## src/rtl/operand_fetch_pkg.sv

```systemverilog
// Shared pipeline types for the register-file read path and the decode stage.
package project_types;

  localparam int REG_DATA_W = 32;
  localparam int REG_ADDR_W = 5;

  localparam logic REG_ENABLE = 1'b1;
  localparam logic RST_ENABLE = 1'b0;

  typedef logic [REG_DATA_W-1:0] reg_data_t;
  typedef logic [REG_ADDR_W-1:0] reg_addr_t;

  typedef struct packed {
    logic      en;
    reg_addr_t addr;
  } reg_info_t;

  typedef struct packed {
    logic      en;
    reg_addr_t addr;
    reg_data_t data;
  } reg_t;

  typedef enum logic {
    FS_RUN    = 1'b0,
    FS_BUBBLE = 1'b1
  } fetch_state_t;

endpackage

```

## src/rtl/i_fetch_rreg.sv

```systemverilog
// Two-port register-file read interface; the slave returns WB-bypassed data combinationally.
interface i_fetch_rreg;
  import project_types::*;

  reg_info_t r1_info;
  reg_info_t r2_info;
  reg_data_t r1_data;
  reg_data_t r2_data;

  modport master (output r1_info, output r2_info, input r1_data, input r2_data);
  modport slave  (input r1_info, input r2_info, output r1_data, output r2_data);
endinterface

```

## src/rtl/operand_fetch_fwd_mux.sv

```systemverilog
// Single read port resolver: zero register, EX forward, MEM forward, then register file.
module fwd_mux
  import project_types::*;
#(
  parameter int DATA_W = 32,
  parameter int ADDR_W = 5
) (
  input  logic              en,
  input  logic [ADDR_W-1:0] addr,
  input  reg_t              ex_wreg,
  input  logic              ex_is_load,
  input  reg_t              mem_wreg,
  input  logic [DATA_W-1:0] rf_data,
  output logic [DATA_W-1:0] data
);

  logic ex_hit;
  logic mem_hit;

  // A load in EX has no data yet; the hazard logic covers that case with a bubble.
  assign ex_hit  = (ex_wreg.en == REG_ENABLE) && (ex_wreg.addr == addr) && !ex_is_load;
  assign mem_hit = (mem_wreg.en == REG_ENABLE) && (mem_wreg.addr == addr);

  always_comb begin
    data = rf_data;
    if (!en || (addr == '0)) begin
      data = '0;
    end else if (ex_hit) begin
      data = ex_wreg.data;
    end else if (mem_hit) begin
      data = mem_wreg.data;
    end
  end

endmodule

```

## src/rtl/operand_fetch.sv

```systemverilog
// Decode-stage operand fetch: regfile read requests, EX/MEM forwarding,
// load-use bubble insertion and the ID/EX operand register.
module operand_fetch
  import project_types::*;
#(
  parameter int DATA_W = 32,
  parameter int ADDR_W = 5,
  parameter int CNT_W  = 16
) (
  input  logic              clk,
  input  logic              rst,
  input  logic              id_valid_i,
  input  logic              rs_en_i,
  input  logic              rt_en_i,
  input  logic [ADDR_W-1:0] rs_addr_i,
  input  logic [ADDR_W-1:0] rt_addr_i,
  input  reg_t              ex_wreg_i,
  input  logic              ex_is_load_i,
  input  reg_t              mem_wreg_i,
  input  logic              stall_i,
  input  logic              flush_i,
  i_fetch_rreg.master       read,
  output logic [DATA_W-1:0] op1_o,
  output logic [DATA_W-1:0] op2_o,
  output logic              opnd_valid_o,
  output logic              stall_req_o,
  output logic [CNT_W-1:0]  lu_stall_cnt_o
);

  function automatic logic [CNT_W-1:0] sat_inc(input logic [CNT_W-1:0] v);
    return (&v) ? v : v + CNT_W'(1);
  endfunction

  logic              rs_rd_p0;
  logic              rt_rd_p0;
  logic [DATA_W-1:0] op1_p0;
  logic [DATA_W-1:0] op2_p0;
  logic              hazard_p0;
  logic              ld_dst_p0;

  logic [DATA_W-1:0] op1_p1;
  logic [DATA_W-1:0] op2_p1;
  logic              vld_p1;
  logic [CNT_W-1:0]  lu_cnt_p1;

  fetch_state_t state_q;
  fetch_state_t state_d;

  // Stage p0: combinational read request, forwarding and hazard detection
  assign rs_rd_p0 = rs_en_i & id_valid_i;
  assign rt_rd_p0 = rt_en_i & id_valid_i;

  assign read.r1_info = '{en: rs_rd_p0, addr: rs_addr_i};
  assign read.r2_info = '{en: rt_rd_p0, addr: rt_addr_i};

  fwd_mux #(.DATA_W(DATA_W), .ADDR_W(ADDR_W)) u_fwd_rs (
    .en         (rs_rd_p0),
    .addr       (rs_addr_i),
    .ex_wreg    (ex_wreg_i),
    .ex_is_load (ex_is_load_i),
    .mem_wreg   (mem_wreg_i),
    .rf_data    (read.r1_data),
    .data       (op1_p0)
  );

  fwd_mux #(.DATA_W(DATA_W), .ADDR_W(ADDR_W)) u_fwd_rt (
    .en         (rt_rd_p0),
    .addr       (rt_addr_i),
    .ex_wreg    (ex_wreg_i),
    .ex_is_load (ex_is_load_i),
    .mem_wreg   (mem_wreg_i),
    .rf_data    (read.r2_data),
    .data       (op2_p0)
  );

  // A single flag per cycle, so rs == rt hitting the same load counts once.
  assign ld_dst_p0 = id_valid_i && ex_is_load_i && (ex_wreg_i.en == REG_ENABLE)
                     && (ex_wreg_i.addr != '0);
  assign hazard_p0 = ld_dst_p0 && ((rs_rd_p0 && (rs_addr_i == ex_wreg_i.addr)) ||
                                   (rt_rd_p0 && (rt_addr_i == ex_wreg_i.addr)));

  assign stall_req_o = hazard_p0 & ~flush_i;

  always_comb begin
    state_d = state_q;
    if (flush_i) begin
      state_d = FS_RUN;
    end else if (!stall_i) begin
      state_d = hazard_p0 ? FS_BUBBLE : FS_RUN;
    end
  end

  always_ff @(posedge clk) begin
    if (rst == RST_ENABLE) begin
      state_q <= FS_RUN;
    end else begin
      state_q <= state_d;
    end
  end

  // Stage p1: ID/EX register
  always_ff @(posedge clk) begin
    if (rst == RST_ENABLE) begin
      op1_p1    <= '0;
      op2_p1    <= '0;
      vld_p1    <= 1'b0;
      lu_cnt_p1 <= '0;
    end else if (flush_i) begin
      op1_p1 <= '0;
      op2_p1 <= '0;
      vld_p1 <= 1'b0;
    end else if (!stall_i) begin
      if (hazard_p0) begin
        op1_p1    <= '0;
        op2_p1    <= '0;
        vld_p1    <= 1'b0;
        lu_cnt_p1 <= sat_inc(lu_cnt_p1);
      end else begin
        op1_p1 <= op1_p0;
        op2_p1 <= op2_p0;
        vld_p1 <= id_valid_i;
      end
    end
  end

  assign op1_o          = op1_p1;
  assign op2_o          = op2_p1;
  assign opnd_valid_o   = vld_p1;
  assign lu_stall_cnt_o = lu_cnt_p1;

endmodule
```

## src/flat_wrapper.sv

```systemverilog
// flat-port wrapper written by rule: the top's interface ports become plain ports
module operand_fetch_flat import project_types::*;
#(
  parameter int DATA_W = 32,
  parameter int ADDR_W = 5,
  parameter int CNT_W  = 16
)
  (clk, rst, id_valid_i, rs_en_i, rt_en_i, rs_addr_i, rt_addr_i, ex_wreg_i, ex_is_load_i, mem_wreg_i, stall_i, flush_i, op1_o, op2_o, opnd_valid_o, stall_req_o, lu_stall_cnt_o, read_r1_info, read_r2_info, read_r1_data, read_r2_data);
  i_fetch_rreg read_i ();
  input  logic clk;
  input  logic rst;
  input  logic id_valid_i;
  input  logic rs_en_i;
  input  logic rt_en_i;
  input  logic [ADDR_W-1:0] rs_addr_i;
  input  logic [ADDR_W-1:0] rt_addr_i;
  input  reg_t ex_wreg_i;
  input  logic ex_is_load_i;
  input  reg_t mem_wreg_i;
  input  logic stall_i;
  input  logic flush_i;
  output logic [DATA_W-1:0] op1_o;
  output logic [DATA_W-1:0] op2_o;
  output logic opnd_valid_o;
  output logic stall_req_o;
  output logic [CNT_W-1:0] lu_stall_cnt_o;
  output wire logic [$bits(read_i.r1_info)-1:0] read_r1_info;
  output wire logic [$bits(read_i.r2_info)-1:0] read_r2_info;
  input wire logic [$bits(read_i.r1_data)-1:0] read_r1_data;
  input wire logic [$bits(read_i.r2_data)-1:0] read_r2_data;
  assign read_r1_info = read_i.r1_info;
  assign read_r2_info = read_i.r2_info;
  assign read_i.r1_data = read_r1_data;
  assign read_i.r2_data = read_r2_data;
  operand_fetch #(.DATA_W(DATA_W), .ADDR_W(ADDR_W), .CNT_W(CNT_W)) u_core (.clk(clk), .rst(rst), .id_valid_i(id_valid_i), .rs_en_i(rs_en_i), .rt_en_i(rt_en_i), .rs_addr_i(rs_addr_i), .rt_addr_i(rt_addr_i), .ex_wreg_i(ex_wreg_i), .ex_is_load_i(ex_is_load_i), .mem_wreg_i(mem_wreg_i), .stall_i(stall_i), .flush_i(flush_i), .read(read_i), .op1_o(op1_o), .op2_o(op2_o), .opnd_valid_o(opnd_valid_o), .stall_req_o(stall_req_o), .lu_stall_cnt_o(lu_stall_cnt_o));
endmodule
```

## config.mk

```make
export PLATFORM = asap7
export DESIGN_NAME = operand_fetch_flat
export DESIGN_NICKNAME = d
export VERILOG_FILES = /design/src/rtl/operand_fetch_pkg.sv /design/src/rtl/i_fetch_rreg.sv /design/src/rtl/operand_fetch_fwd_mux.sv /design/src/rtl/operand_fetch.sv /design/src/flat_wrapper.sv
export SDC_FILE = /design/constraint.sdc
export NUM_CORES = 1
export LEC_CHECK = 0
export BUFFER_PORTS_ARGS = -buffer_cell BUFx3_ASAP7_75t_R
export CAP_MARGIN = 15
export CORE_MARGIN = 1
export CORE_UTILIZATION = 35
export CORNER = TC
export CTS_BUF_LIST = BUFx16f_ASAP7_75t_R
export DETAILED_ROUTE_END_ITERATION = 8
export PLACE_DENSITY = 0.69
export SLEW_MARGIN = 20
export SYNTH_ARGS = -nofsm -noshare
export SYNTH_HDL_FRONTEND = slang
export SYNTH_SLANG_ARGS = --single-unit
```

## constraint.sdc

```tcl
# times in ps, capacitances in fF
create_clock -name clk -period 491 [get_ports clk]
set_input_delay 73.65 -clock clk [delete_from_list [all_inputs] [get_ports clk]]
set_output_delay 73.65 -clock clk [all_outputs]
set_load 10 [all_outputs]
```

**Word-level counts from Yosys, hierarchy flattened**

Index checks and enable logic that the tools add are counted.

- Register bits after elaboration: 81
- Bits of input ports: 158
- Output and inout bits: 94
- Logic and storage cells: 51

- Add/sub/neg operators: 1
- Equality and inequality tests: 6
- Muxes and demuxes: 9
- Bitwise operators: 7
- Reduce and logical (&&, ||, !) cells: 24

Operators with widths:

| operator | count |
|---|---|
| 32-bit two-way mux | 8 |
| 5-bit equality test | 6 |
| 16-bit by 1-bit adder with 16-bit output (second input constant) | 1 |
| 16-bit AND reduction | 1 |
| 1-bit logical AND | 12 |
| 5-bit logical NOT | 2 |
| 5-bit nonzero test | 1 |
| 1-bit NOT | 4 |
| 4-bit AND reduction | 1 |
| 1-bit AND | 3 |
| 1-bit logical NOT | 3 |
| 1-bit logical OR | 3 |
| 2-bit OR reduction | 1 |
| 1-bit two-way mux | 1 |

**Logic depth before layout (Yosys ltp)**

Gate-level depths: netlist of the first run.

- Word-level depth: 6
- Gate-level depth with buffers: 10
- Gate-level depth less buffers: 6

**Cells and area by module**

From an unflattened synthesis of the first run, not the netlist that was laid out.

- Cell total of the unflattened synthesis: 861
- Area total of the unflattened synthesis: 119.031 sq um

Modules (own cells, without submodules):

| module | instances | cells an instance | area an instance (sq um) | sequential area each (sq um) |
|---|---|---|---|---|
| fwd_mux | 2 | 184 | 30.356 | 0.000 |
| operand_fetch | 1 | 493 | 58.320 | 23.620 |

**Worst setup path before layout of the first run**

OpenSTA, ideal clock, no wires.

- Path kind: reg-to-reg
- Start point: register u_core.lu_cnt_p1[0] (netlist: u_core.lu_stall_cnt_o[0])
- End point: register u_core.lu_cnt_p1[6] (netlist: u_core.lu_stall_cnt_o[6])
- Setup time: 20.9 ps
- Arrival: 305.7 ps
- Required time: 470.1 ps
- Slack: 164.5 ps
- Stages on the path, launching flop included: 11
- Buffers on the path: 4
- Period minus slack after synthesis: 326.5 ps
- Path through: DFFHQNx1 OR5x1 BUFx6f OR3x1 BUFx6f OA31x2 OA21x2 BUFx6f BUFx12f AO21x1 AOI21x1

- Cells in the longest elaborated chain, start to end: 3
- Elaborated cells on any way between the ends: 4
- Those cells by class: add/sub: 1; bitwise: 1; reduce/logical: 2

Ends and longest elaborated chain:

| item | RTL line | source |
|---|---|---|
| start, declared | operand_fetch.sv:44 | `logic [CNT_W-1:0] lu_cnt_p1;` |
| start signal, assigned | operand_fetch.sv:117 | `lu_cnt_p1 <= sat_inc(lu_cnt_p1);` |
| parallel branches: the longest is 3 deep, another holds 16-bit by 1-bit adder with 16-bit output | - |  |

Several ways; the timed one is not identified.
A chain may end at the register's enable or synchronous reset.

**Worst setup path in the final report of the first run**

- Start point: register u_core.lu_cnt_p1[0] (netlist: u_core.lu_stall_cnt_o[0])
- End point: register u_core.lu_cnt_p1[14] (netlist: u_core.lu_stall_cnt_o[14])

The elaborated chain is that of the path after synthesis.

==> results.tsv, run 1 <==
metric	value	unit
NumNets Final	978	
Clock power frac	43.7	%
vias per cell	7.67	
Max Cap Viol	0	
H-Tree Level Count	3	
Routed WL	2450	µm
Synth area leaders	DFFHQNx1 33%, AO32x1 10%, AO21x1 8.1%, AO221x1 6.5%, BUFx2 6.1%	
top-area cell type share of the netlist area	32.8	%
setup-violating endpoint count in the final report	0	
die area	267	µm²
DR iter-0 viols	211	
asr flop ratio synth	0	%
clk slew on worst S/H paths	12	ps
Critical Path RT	526	ps
Max-slew headroom	24.1	%
DP Cell Count	913	
Initial Utilization	35.9	%
Pint	0.396	mW
CTS root buf	BUFx16f	
Final Power	0.536	mW
Hold Path Class	input port to flop	
Seq pwr share	37.5	%
clk sink count	81	
Final Max Tran Viols	0	
Clock Path Buffers	2	
M4 wire len	453	µm
Crit Path Max Fanout	18	
most common cell after layout, fill and taps aside	BUFx3	
Total GRT Usage	10.8	%
cts repair resizes	0	
chip height	16.3	µm
syn nets	769	
Cell Count, Final, Fillers Out	929	
Max Clock Skew	3.74	ps
critical path startpoint category	flop	
clock insertion delay at the later pin of the skew report	48	ps
RR Startpoint	u_core.lu_stall_cnt_o[0]	
ANT cells	0	
I/O pins	252	
Area growth syn-to-layout	34.1	%
total core area	201	µm²
Fin Setup TNS	0	ps
YS warnings	1	
sequential-to-total area share from yosys stat	32.8	%
post-synthesis register bit count	81	
Arr. time, crit path	390	ps
buffers added on ports	251	
crit path capture type	flop	
Detailed Routing Iterations Pass 1	4	
Crit Path Class	flop to flop	
via count	7123	
Worst Hold Launch	rst	
Mapped Area	72.1	µm²
Final Hold Viols	0	
placement row count	52	
wire length on M2	840	µm
# hold bufs at CTS	0	
unrepaired setup endpoints after global routing	no	
Final GP Congestion	0.562	
Synth cell types	33	
die width	16.3	µm
crit share post-route	72.2	%
f_max	2820	MHz
first-pass GRT wire length	3550	µm
PwrDens	5550	mW/mm²
vias in the first global route	6570	
Final HPWL DP	1690	µm
pin count of the biggest net entering global routing	65	
drt drc	0	
CTS Buf Count	9	
Worst setup startpoint	u_core.lu_stall_cnt_o[0]	
area leader, netlist	DFFHQNx1	
Most used DFF post-synth	DFFHQNx1	
gr ovfl total	0	
Slew @ Worst Pin	243	ps
switching power	0.140	mW
Post CTS Setup Buffer Count	0	
most frequent cells in the layout	262 x BUFx3, 91 x INVx1, 81 x DFFHQNx1	
VDD IR-drop max	2.36	mV
M3 WL post-DR	1030	µm
status	finished, final reports clean	
TritonCTS clock tree	built	
share of cells above drive strength 1	45.2	%
combinational fraction of design power	18.8	%
fin crit period	354	ps
average size of a mapped cell	0.118	µm²
Routed wire per std cell	2.63	µm
Routed Antenna Nets	0	
Final Util	48.1	%
switch share	26.2	%
Leak	100	nW
Cells after Synth	611	
[routing by layer]
layer  vias up  part of all wire, %  track usage, %
M7           -                    0               0
M6           0                    0               0
M5           0                  5.0            3.25
M4         138                   19            6.14
M3         691                   42            19.5
M2        3658                   34            24.0
M1        2636                    -               -
[worst paths after layout]
path | endpoint | cells after the start | slack, ps
max | u_core.lu_stall_cnt_o[14] | 6 | 137
min | u_core.lu_stall_cnt_o[9] | 2 | 62
max reg2reg | u_core.lu_stall_cnt_o[14] | 6 | 137
min reg2reg | u_core.op2_o[24] | 2 | 64
[cell usage after synthesis (2+ instances only)]
library cell / number
AND4x2: 6
OA21x2: 19
AO32x1: 64
OR3x1: 36
XNOR2x2: 13
OAI21x1: 2
NAND3x1: 3
BUFx6f: 3
AND3x1: 42
AO221x1: 32
AND2x2: 13
OR2x2: 34
NAND2x1: 2
AND4x1: 5
OR4x1: 4
AND5x1: 3
OR4x2: 2
INVx1: 91
DFFHQNx1: 81
OR5x1: 4
OA211x2: 3
NOR2x1: 9
BUFx2: 60
AOI21x1: 4
AOI22x1: 2
AO21x1: 67
[cells by family (layout without fill, tap and decap cells)]
kind of cell / count (synthesis) / count (layout) / share of synthesized area, %
AOI/OAI and AO/OA: 197 / 197 / 30.5
xor gates and xnor gates: 14 / 14 / 3.12
buffers and inverters: 155 / 369 / 12.6
DFF: 81 / 81 / 32.8
and+or+nand+nor: 164 / 164 / 21.0
[worst max-delay path, stage by stage, from the launching register on]
cell,delay [ps]
DFFHQNx1,69
OR5x1,51
OR3x1,50
OA31x2,44
OA21x2,50
AND5x1,50
OA21x2,22
[cell type report]
class	count	area, µm²
fillers	1085	104
multi-input cells	375	39.4
flip-flops and latches	81	23.6
repair buffers	262	22.9
inverters	91	3.98
clock buffers	10	3.21
well taps	104	3.03
clock inverters	6	0.481
[metrics by stage]
stage	instance area (µm²)	hold WS [ps]	worst slack, ps
2_1_floorplan	72.1	70.4	164
4_1_cts	96.6	59.5	139
3_5_place_dp	92.9	63.8	105
3_3_place_gp	92.9	63.4	107
5_1_grt	96.6	62.9	126
6_report	96.6	62.3	137
[power groups by stage]
stage	Sequential (mW)	Combinational, mW	Clock [mW]
floorplan	0.206	0.0581	0
CTS	0.201	0.100	0.237
global route	0.201	0.104	0.243
finish	0.201	0.101	0.234
detailed placement	0.206	0.100	0
global placement	0.206	0.100	0
[state kept, by name, summed over array words and instances, names as in the netlist]
signal                 count
u_core.lu_stall_cnt_o     16
u_core.op1_o              32
u_core.op2_o              32
u_core.opnd_valid_o        1
Note: power is estimated with default switching activity, not from simulation.
==> run 2, diff against run 1 <==
--- a/config.mk
+++ b/config.mk
@@ -12,7 +12,7 @@
 export CORNER = TC
 export CTS_BUF_LIST = BUFx16f_ASAP7_75t_R
 export DETAILED_ROUTE_END_ITERATION = 8
-export PLACE_DENSITY = 0.69
+export PLACE_DENSITY = 0.71
 export SLEW_MARGIN = 20
 export SYNTH_ARGS = -nofsm -noshare
 export SYNTH_HDL_FRONTEND = slang
==> constraint.sdc (replaced) <==
# times in ps, capacitances in fF
create_clock -name clk -period 320 [get_ports clk]
set_input_delay 48 -clock clk [delete_from_list [all_inputs] [get_ports clk]]
set_output_delay 48 -clock clk [all_outputs]
set_load 10 [all_outputs]
==> results.tsv, run 2 (synthesis results as in run 1) <==
metric	value	unit
drt drc	0	
R2R cell count	7	
Final GP Congestion	0.575	
PwrDens	8510	mW/mm²
clk sink count	81	
Crit Path Class	flop to flop	
Clock power frac	45.0	%
Max Cap Viol	0	
placement row count	52	
Initial Utilization	35.9	%
gr ovfl total	0	
Total GRT Usage	10.5	%
DR iter-0 viols	187	
first-pass GRT wire length	3520	µm
Final HPWL DP	1700	µm
die width	16.3	µm
most frequent cells in the layout	271 x BUFx3, 91 x INVx1, 81 x DFFHQNx1	
R2R Path End	u_core.lu_stall_cnt_o[12]	
NumNets Final	1001	
switching power	0.219	mW
Routed WL	2390	µm
Arr. time, crit path	344	ps
Max Clock Skew	3.94	ps
status	finished, final reports clean	
Routed Antenna Nets	0	
Area growth syn-to-layout	38.4	%
Critical Path RT	354	ps
H-Tree Level Count	3	
CTS Buf Count	9	
crit path capture type	flop	
worst hold path endpoint	u_core.lu_stall_cnt_o[10]	
reg-to-reg setup timing slack	10	ps
die area	267	µm²
chip height	16.3	µm
setup-violating endpoint count in the final report	0	
Slew @ Worst Pin	121	ps
Hold Path Class	input port to flop	
clk slew on worst S/H paths	13	ps
Leak	107	nW
TritonCTS clock tree	built	
clock insertion delay at the later pin of the skew report	49	ps
most common cell after layout, fill and taps aside	BUFx3	
Crit Path Max Fanout	11	
Worst Hold Launch	rst	
Pint	0.631	mW
pin count of the biggest net entering global routing	65	
WHS Path Cells	2	
Max-slew headroom	62.0	%
share of cells above drive strength 1	46.8	%
Clock Path Buffers	2	
Detailed Routing Iterations Pass 1	4	
Routed wire per std cell	2.51	µm
total core area	201	µm²
ANT cells	0	
fin crit period	310	ps
buffers added on ports	251	
switch share	25.7	%
Final Hold Viols	0	
CTS root buf	BUFx16f	
I/O pins	252	
Final Power	0.849	mW
critical path startpoint category	flop	
crit share post-route	96.8	%
f_max	3230	MHz
RR Startpoint	u_core.lu_stall_cnt_o[4]	
vias per cell	7.50	
vias in the first global route	6616	
Fin Setup TNS	0	ps
VDD IR-drop max	3.38	mV
unrepaired setup endpoints after global routing	no	
via count	7136	
Post CTS Setup Buffer Count	0	
combinational fraction of design power	18.7	%
Seq pwr share	36.3	%
Final Max Tran Viols	0	
-- run 2: changes by cell type in the layout (fill, tap and decap cells not counted), sizes merged --
cell  before  now
BUF      272  296
INV       97   96
-- run 2: layer usage --
metal / track usage [%] / wire length [µm] / vias to the layer above
M5: 3.22 / 116 / 0
M4: 4.87 / 400 / 142
M7: 0 / 0 / -
M6: 0 / 0 / 0
M2: 23.9 / 835 / 3637
M3: 19.7 / 1040 / 675
M1: - / - / 2682
-- run 2: worst max-delay path by stage --
stage | startpoint | endpoint | slack, ps
2_1_floorplan | u_core.lu_stall_cnt_o[0] | u_core.lu_stall_cnt_o[6] | -7
3_3_place_gp | u_core.lu_stall_cnt_o[4] | u_core.lu_stall_cnt_o[12] | 9
3_5_place_dp | u_core.lu_stall_cnt_o[4] | u_core.lu_stall_cnt_o[12] | 6
4_1_cts | u_core.lu_stall_cnt_o[4] | u_core.lu_stall_cnt_o[12] | 9
5_1_grt | u_core.lu_stall_cnt_o[4] | u_core.lu_stall_cnt_o[12] | 2
6_report | u_core.lu_stall_cnt_o[4] | u_core.lu_stall_cnt_o[12] | 10
-- run 2: power groups by stage --
stage | Clock (mW) | Combinational [mW] | Sequential, mW
6_report | 0.382 | 0.159 | 0.308
5_1_grt | 0.394 | 0.164 | 0.308
4_1_cts | 0.383 | 0.159 | 0.308
3_5_place_dp | 0 | 0.158 | 0.316
3_3_place_gp | 0 | 0.158 | 0.316
2_1_floorplan | 0 | 0.0891 | 0.316
-- run 2: worst max-delay path, cell delays in order, from the launching register on --
cell      delay [ps]
DFFHQNx1          52
OR5x2             73
OR3x1             40
OA31x2            27
BUFx3             19
OAI21x1           21
OR4x1             34
AND3x2            29
-- run 2: layout make-up --
| type | instances | area, µm² |
|---|---|---|
| clock inverters | 5 | 0.394 |
| multi-input cells | 375 | 39.4 |
| well taps | 104 | 3.03 |
| clock buffers | 11 | 3.53 |
| fillers | 1093 | 101 |
| inverters | 91 | 3.98 |
| flip-flops and latches | 81 | 23.6 |
| repair buffers | 285 | 25.8 |
-- run 2: metrics by stage --
stage	instances	setup WS (ps)	instance area, µm²	hold slack [ps]	utilization, %
2_1_floorplan	611	-6.54	72.1	70.4	-
4_1_cts	952	8.73	99.7	33.8	49.6
6_report	952	10.1	99.8	36.3	49.7
5_1_grt	952	1.93	99.8	36.1	49.7
3_5_place_dp	936	6.15	95.8	63.8	47.7
3_3_place_gp	936	9.27	95.8	63.3	47.7
-- run 2: what timing repair did --
item / CTS / global route
hold buffers: 0 / 0
endpoints found under the hold margin: 0 / 0
endpoints found under the setup margin: 0 / 1
resized for setup: 0 / 1
==> run 3, diff against run 2 <==
--- a/config.mk
+++ b/config.mk
@@ -13,6 +13,7 @@
 export CTS_BUF_LIST = BUFx16f_ASAP7_75t_R
 export DETAILED_ROUTE_END_ITERATION = 8
 export PLACE_DENSITY = 0.71
+export RECOVER_POWER = 25
 export SLEW_MARGIN = 20
 export SYNTH_ARGS = -nofsm -noshare
 export SYNTH_HDL_FRONTEND = slang
==> results.tsv, run 3 (synthesis results as in run 1) <==
metric	value	unit
chip height	16.3	µm
DR iter-0 viols	176	
Cell Count, Final, Fillers Out	952	
Final Hold Viols	0	
vias per cell	7.49	
Initial Utilization	35.9	%
placement row count	52	
most common cell after layout, fill and taps aside	BUFx3	
gr ovfl total	0	
Arr. time, crit path	344	ps
VDD IR-drop max	3.38	mV
crit share post-route	96.8	%
Routed wire per std cell	2.52	µm
buffers added on ports	251	
NumNets Final	1001	
Leak	105	nW
total core area	201	µm²
drt drc	0	
pin count of the biggest net entering global routing	65	
DP Cell Count	936	
die width	16.3	µm
die area	267	µm²
crit path capture type	flop	
I/O pins	252	
dpl cell area	95.8	µm²
Max-slew headroom	64.6	%
Hold Path Class	input port to flop	
Max Cap Viol	0	
clk slew on worst S/H paths	13	ps
PwrDens	8540	mW/mm²
CTS Buf Count	9	
final instance area	99.1	µm²
f_max	3230	MHz
first-pass GRT wire length	3520	µm
ANT cells	0	
Critical Path RT	354	ps
Area growth syn-to-layout	37.6	%
clock insertion delay at the later pin of the skew report	49	ps
status	finished, final reports clean	
CTS root buf	BUFx16f	
Routed Antenna Nets	0	
Detailed Routing Iterations Pass 1	4	
# hold bufs at CTS	0	
share of cells above drive strength 1	46.8	%
vias in the first global route	6616	
clk sink count	81	
Slew @ Worst Pin	113	ps
TritonCTS clock tree	built	
Total GRT Usage	10.5	%
Max Clock Skew	3.77	ps
Final Max Tran Viols	0	
H-Tree Level Count	3	
critical path startpoint category	flop	
Crit Path Class	flop to flop	
Final HPWL DP	1700	µm
fin crit period	310	ps
most frequent cells in the layout	229 x BUFx3, 91 x INVx1, 81 x DFFHQNx1	
Clock Path Buffers	2	
unrepaired setup endpoints after global routing	no	
Routed WL	2400	µm
Crit Path Max Fanout	11	
setup-violating endpoint count in the final report	0	
Final GP Congestion	0.575	
via count	7126	
## run 3: final timing paths
path / startpoint / end / slack (ps) / cells past startpoint
setup / recovery: u_core.lu_stall_cnt_o[4] / u_core.lu_stall_cnt_o[12] / 10 / 7
hold / removal: rst / u_core.lu_stall_cnt_o[10] / 36 / 2
setup reg to reg: u_core.lu_stall_cnt_o[4] / u_core.lu_stall_cnt_o[12] / 10 / 7
hold reg to reg: u_core.op2_o[17] / u_core.op2_o[17] / 63 / 2
## run 3: final cells by class
| type | count | area, µm² |
|---|---|---|
| sequential | 81 | 23.6 |
| clock inverter | 5 | 0.394 |
| multi-input combinational | 375 | 39.4 |
| clock buffer | 11 | 3.53 |
| fill | 1107 | 102 |
| timing repair buffer | 285 | 25.2 |
| tap | 104 | 3.03 |
| inverter | 91 | 3.98 |
## run 3: worst max-delay path, stage by stage (launching register included)
cell	delay (ps)
DFFHQNx1	52
OR5x2	73
OR3x1	40
OA31x2	27
BUFx3	19
OAI21x1	21
OR4x1	34
AND3x2	29
## run 3: metrics by stage
step | hold slack [ps] | utilization, % | power [mW] | setup slack, ps | TNS, ps
after global placement | 63.3 | 47.7 | 0.474 | 9.27 | 0
after floorplan | 70.4 | - | 0.405 | -6.54 | -12.9
after global routing | 36.1 | 49.3 | 0.864 | 1.93 | 0
after detailed placement | 63.8 | 47.7 | 0.474 | 6.15 | 0
final | 36.2 | 49.3 | 0.846 | 10.1 | 0
after CTS | 33.8 | 49.6 | 0.850 | 8.73 | 0
## run 3: where the power goes
group          leakage [nW]  switching (mW)  internal, mW
Combinational          81.2          0.0769        0.0801
Sequential             17.8        0.000808         0.307
Clock                  6.06           0.140         0.242
## run 3: per-layer routing
layer / wire length (µm) / up-vias / global-route usage [%]
M7: 0 / - / 0
M6: 0 / 0 / 0
M5: 120 / 0 / 3.22
M4: 428 / 142 / 4.87
M3: 1030 / 689 / 19.7
M2: 814 / 3613 / 23.9
M1: - / 2682 / -
## run 3: repair_timing
action                     CTS  global route
gates resized for setup      0             1
setup buffers                0             0
setup endpoints to repair    0             1
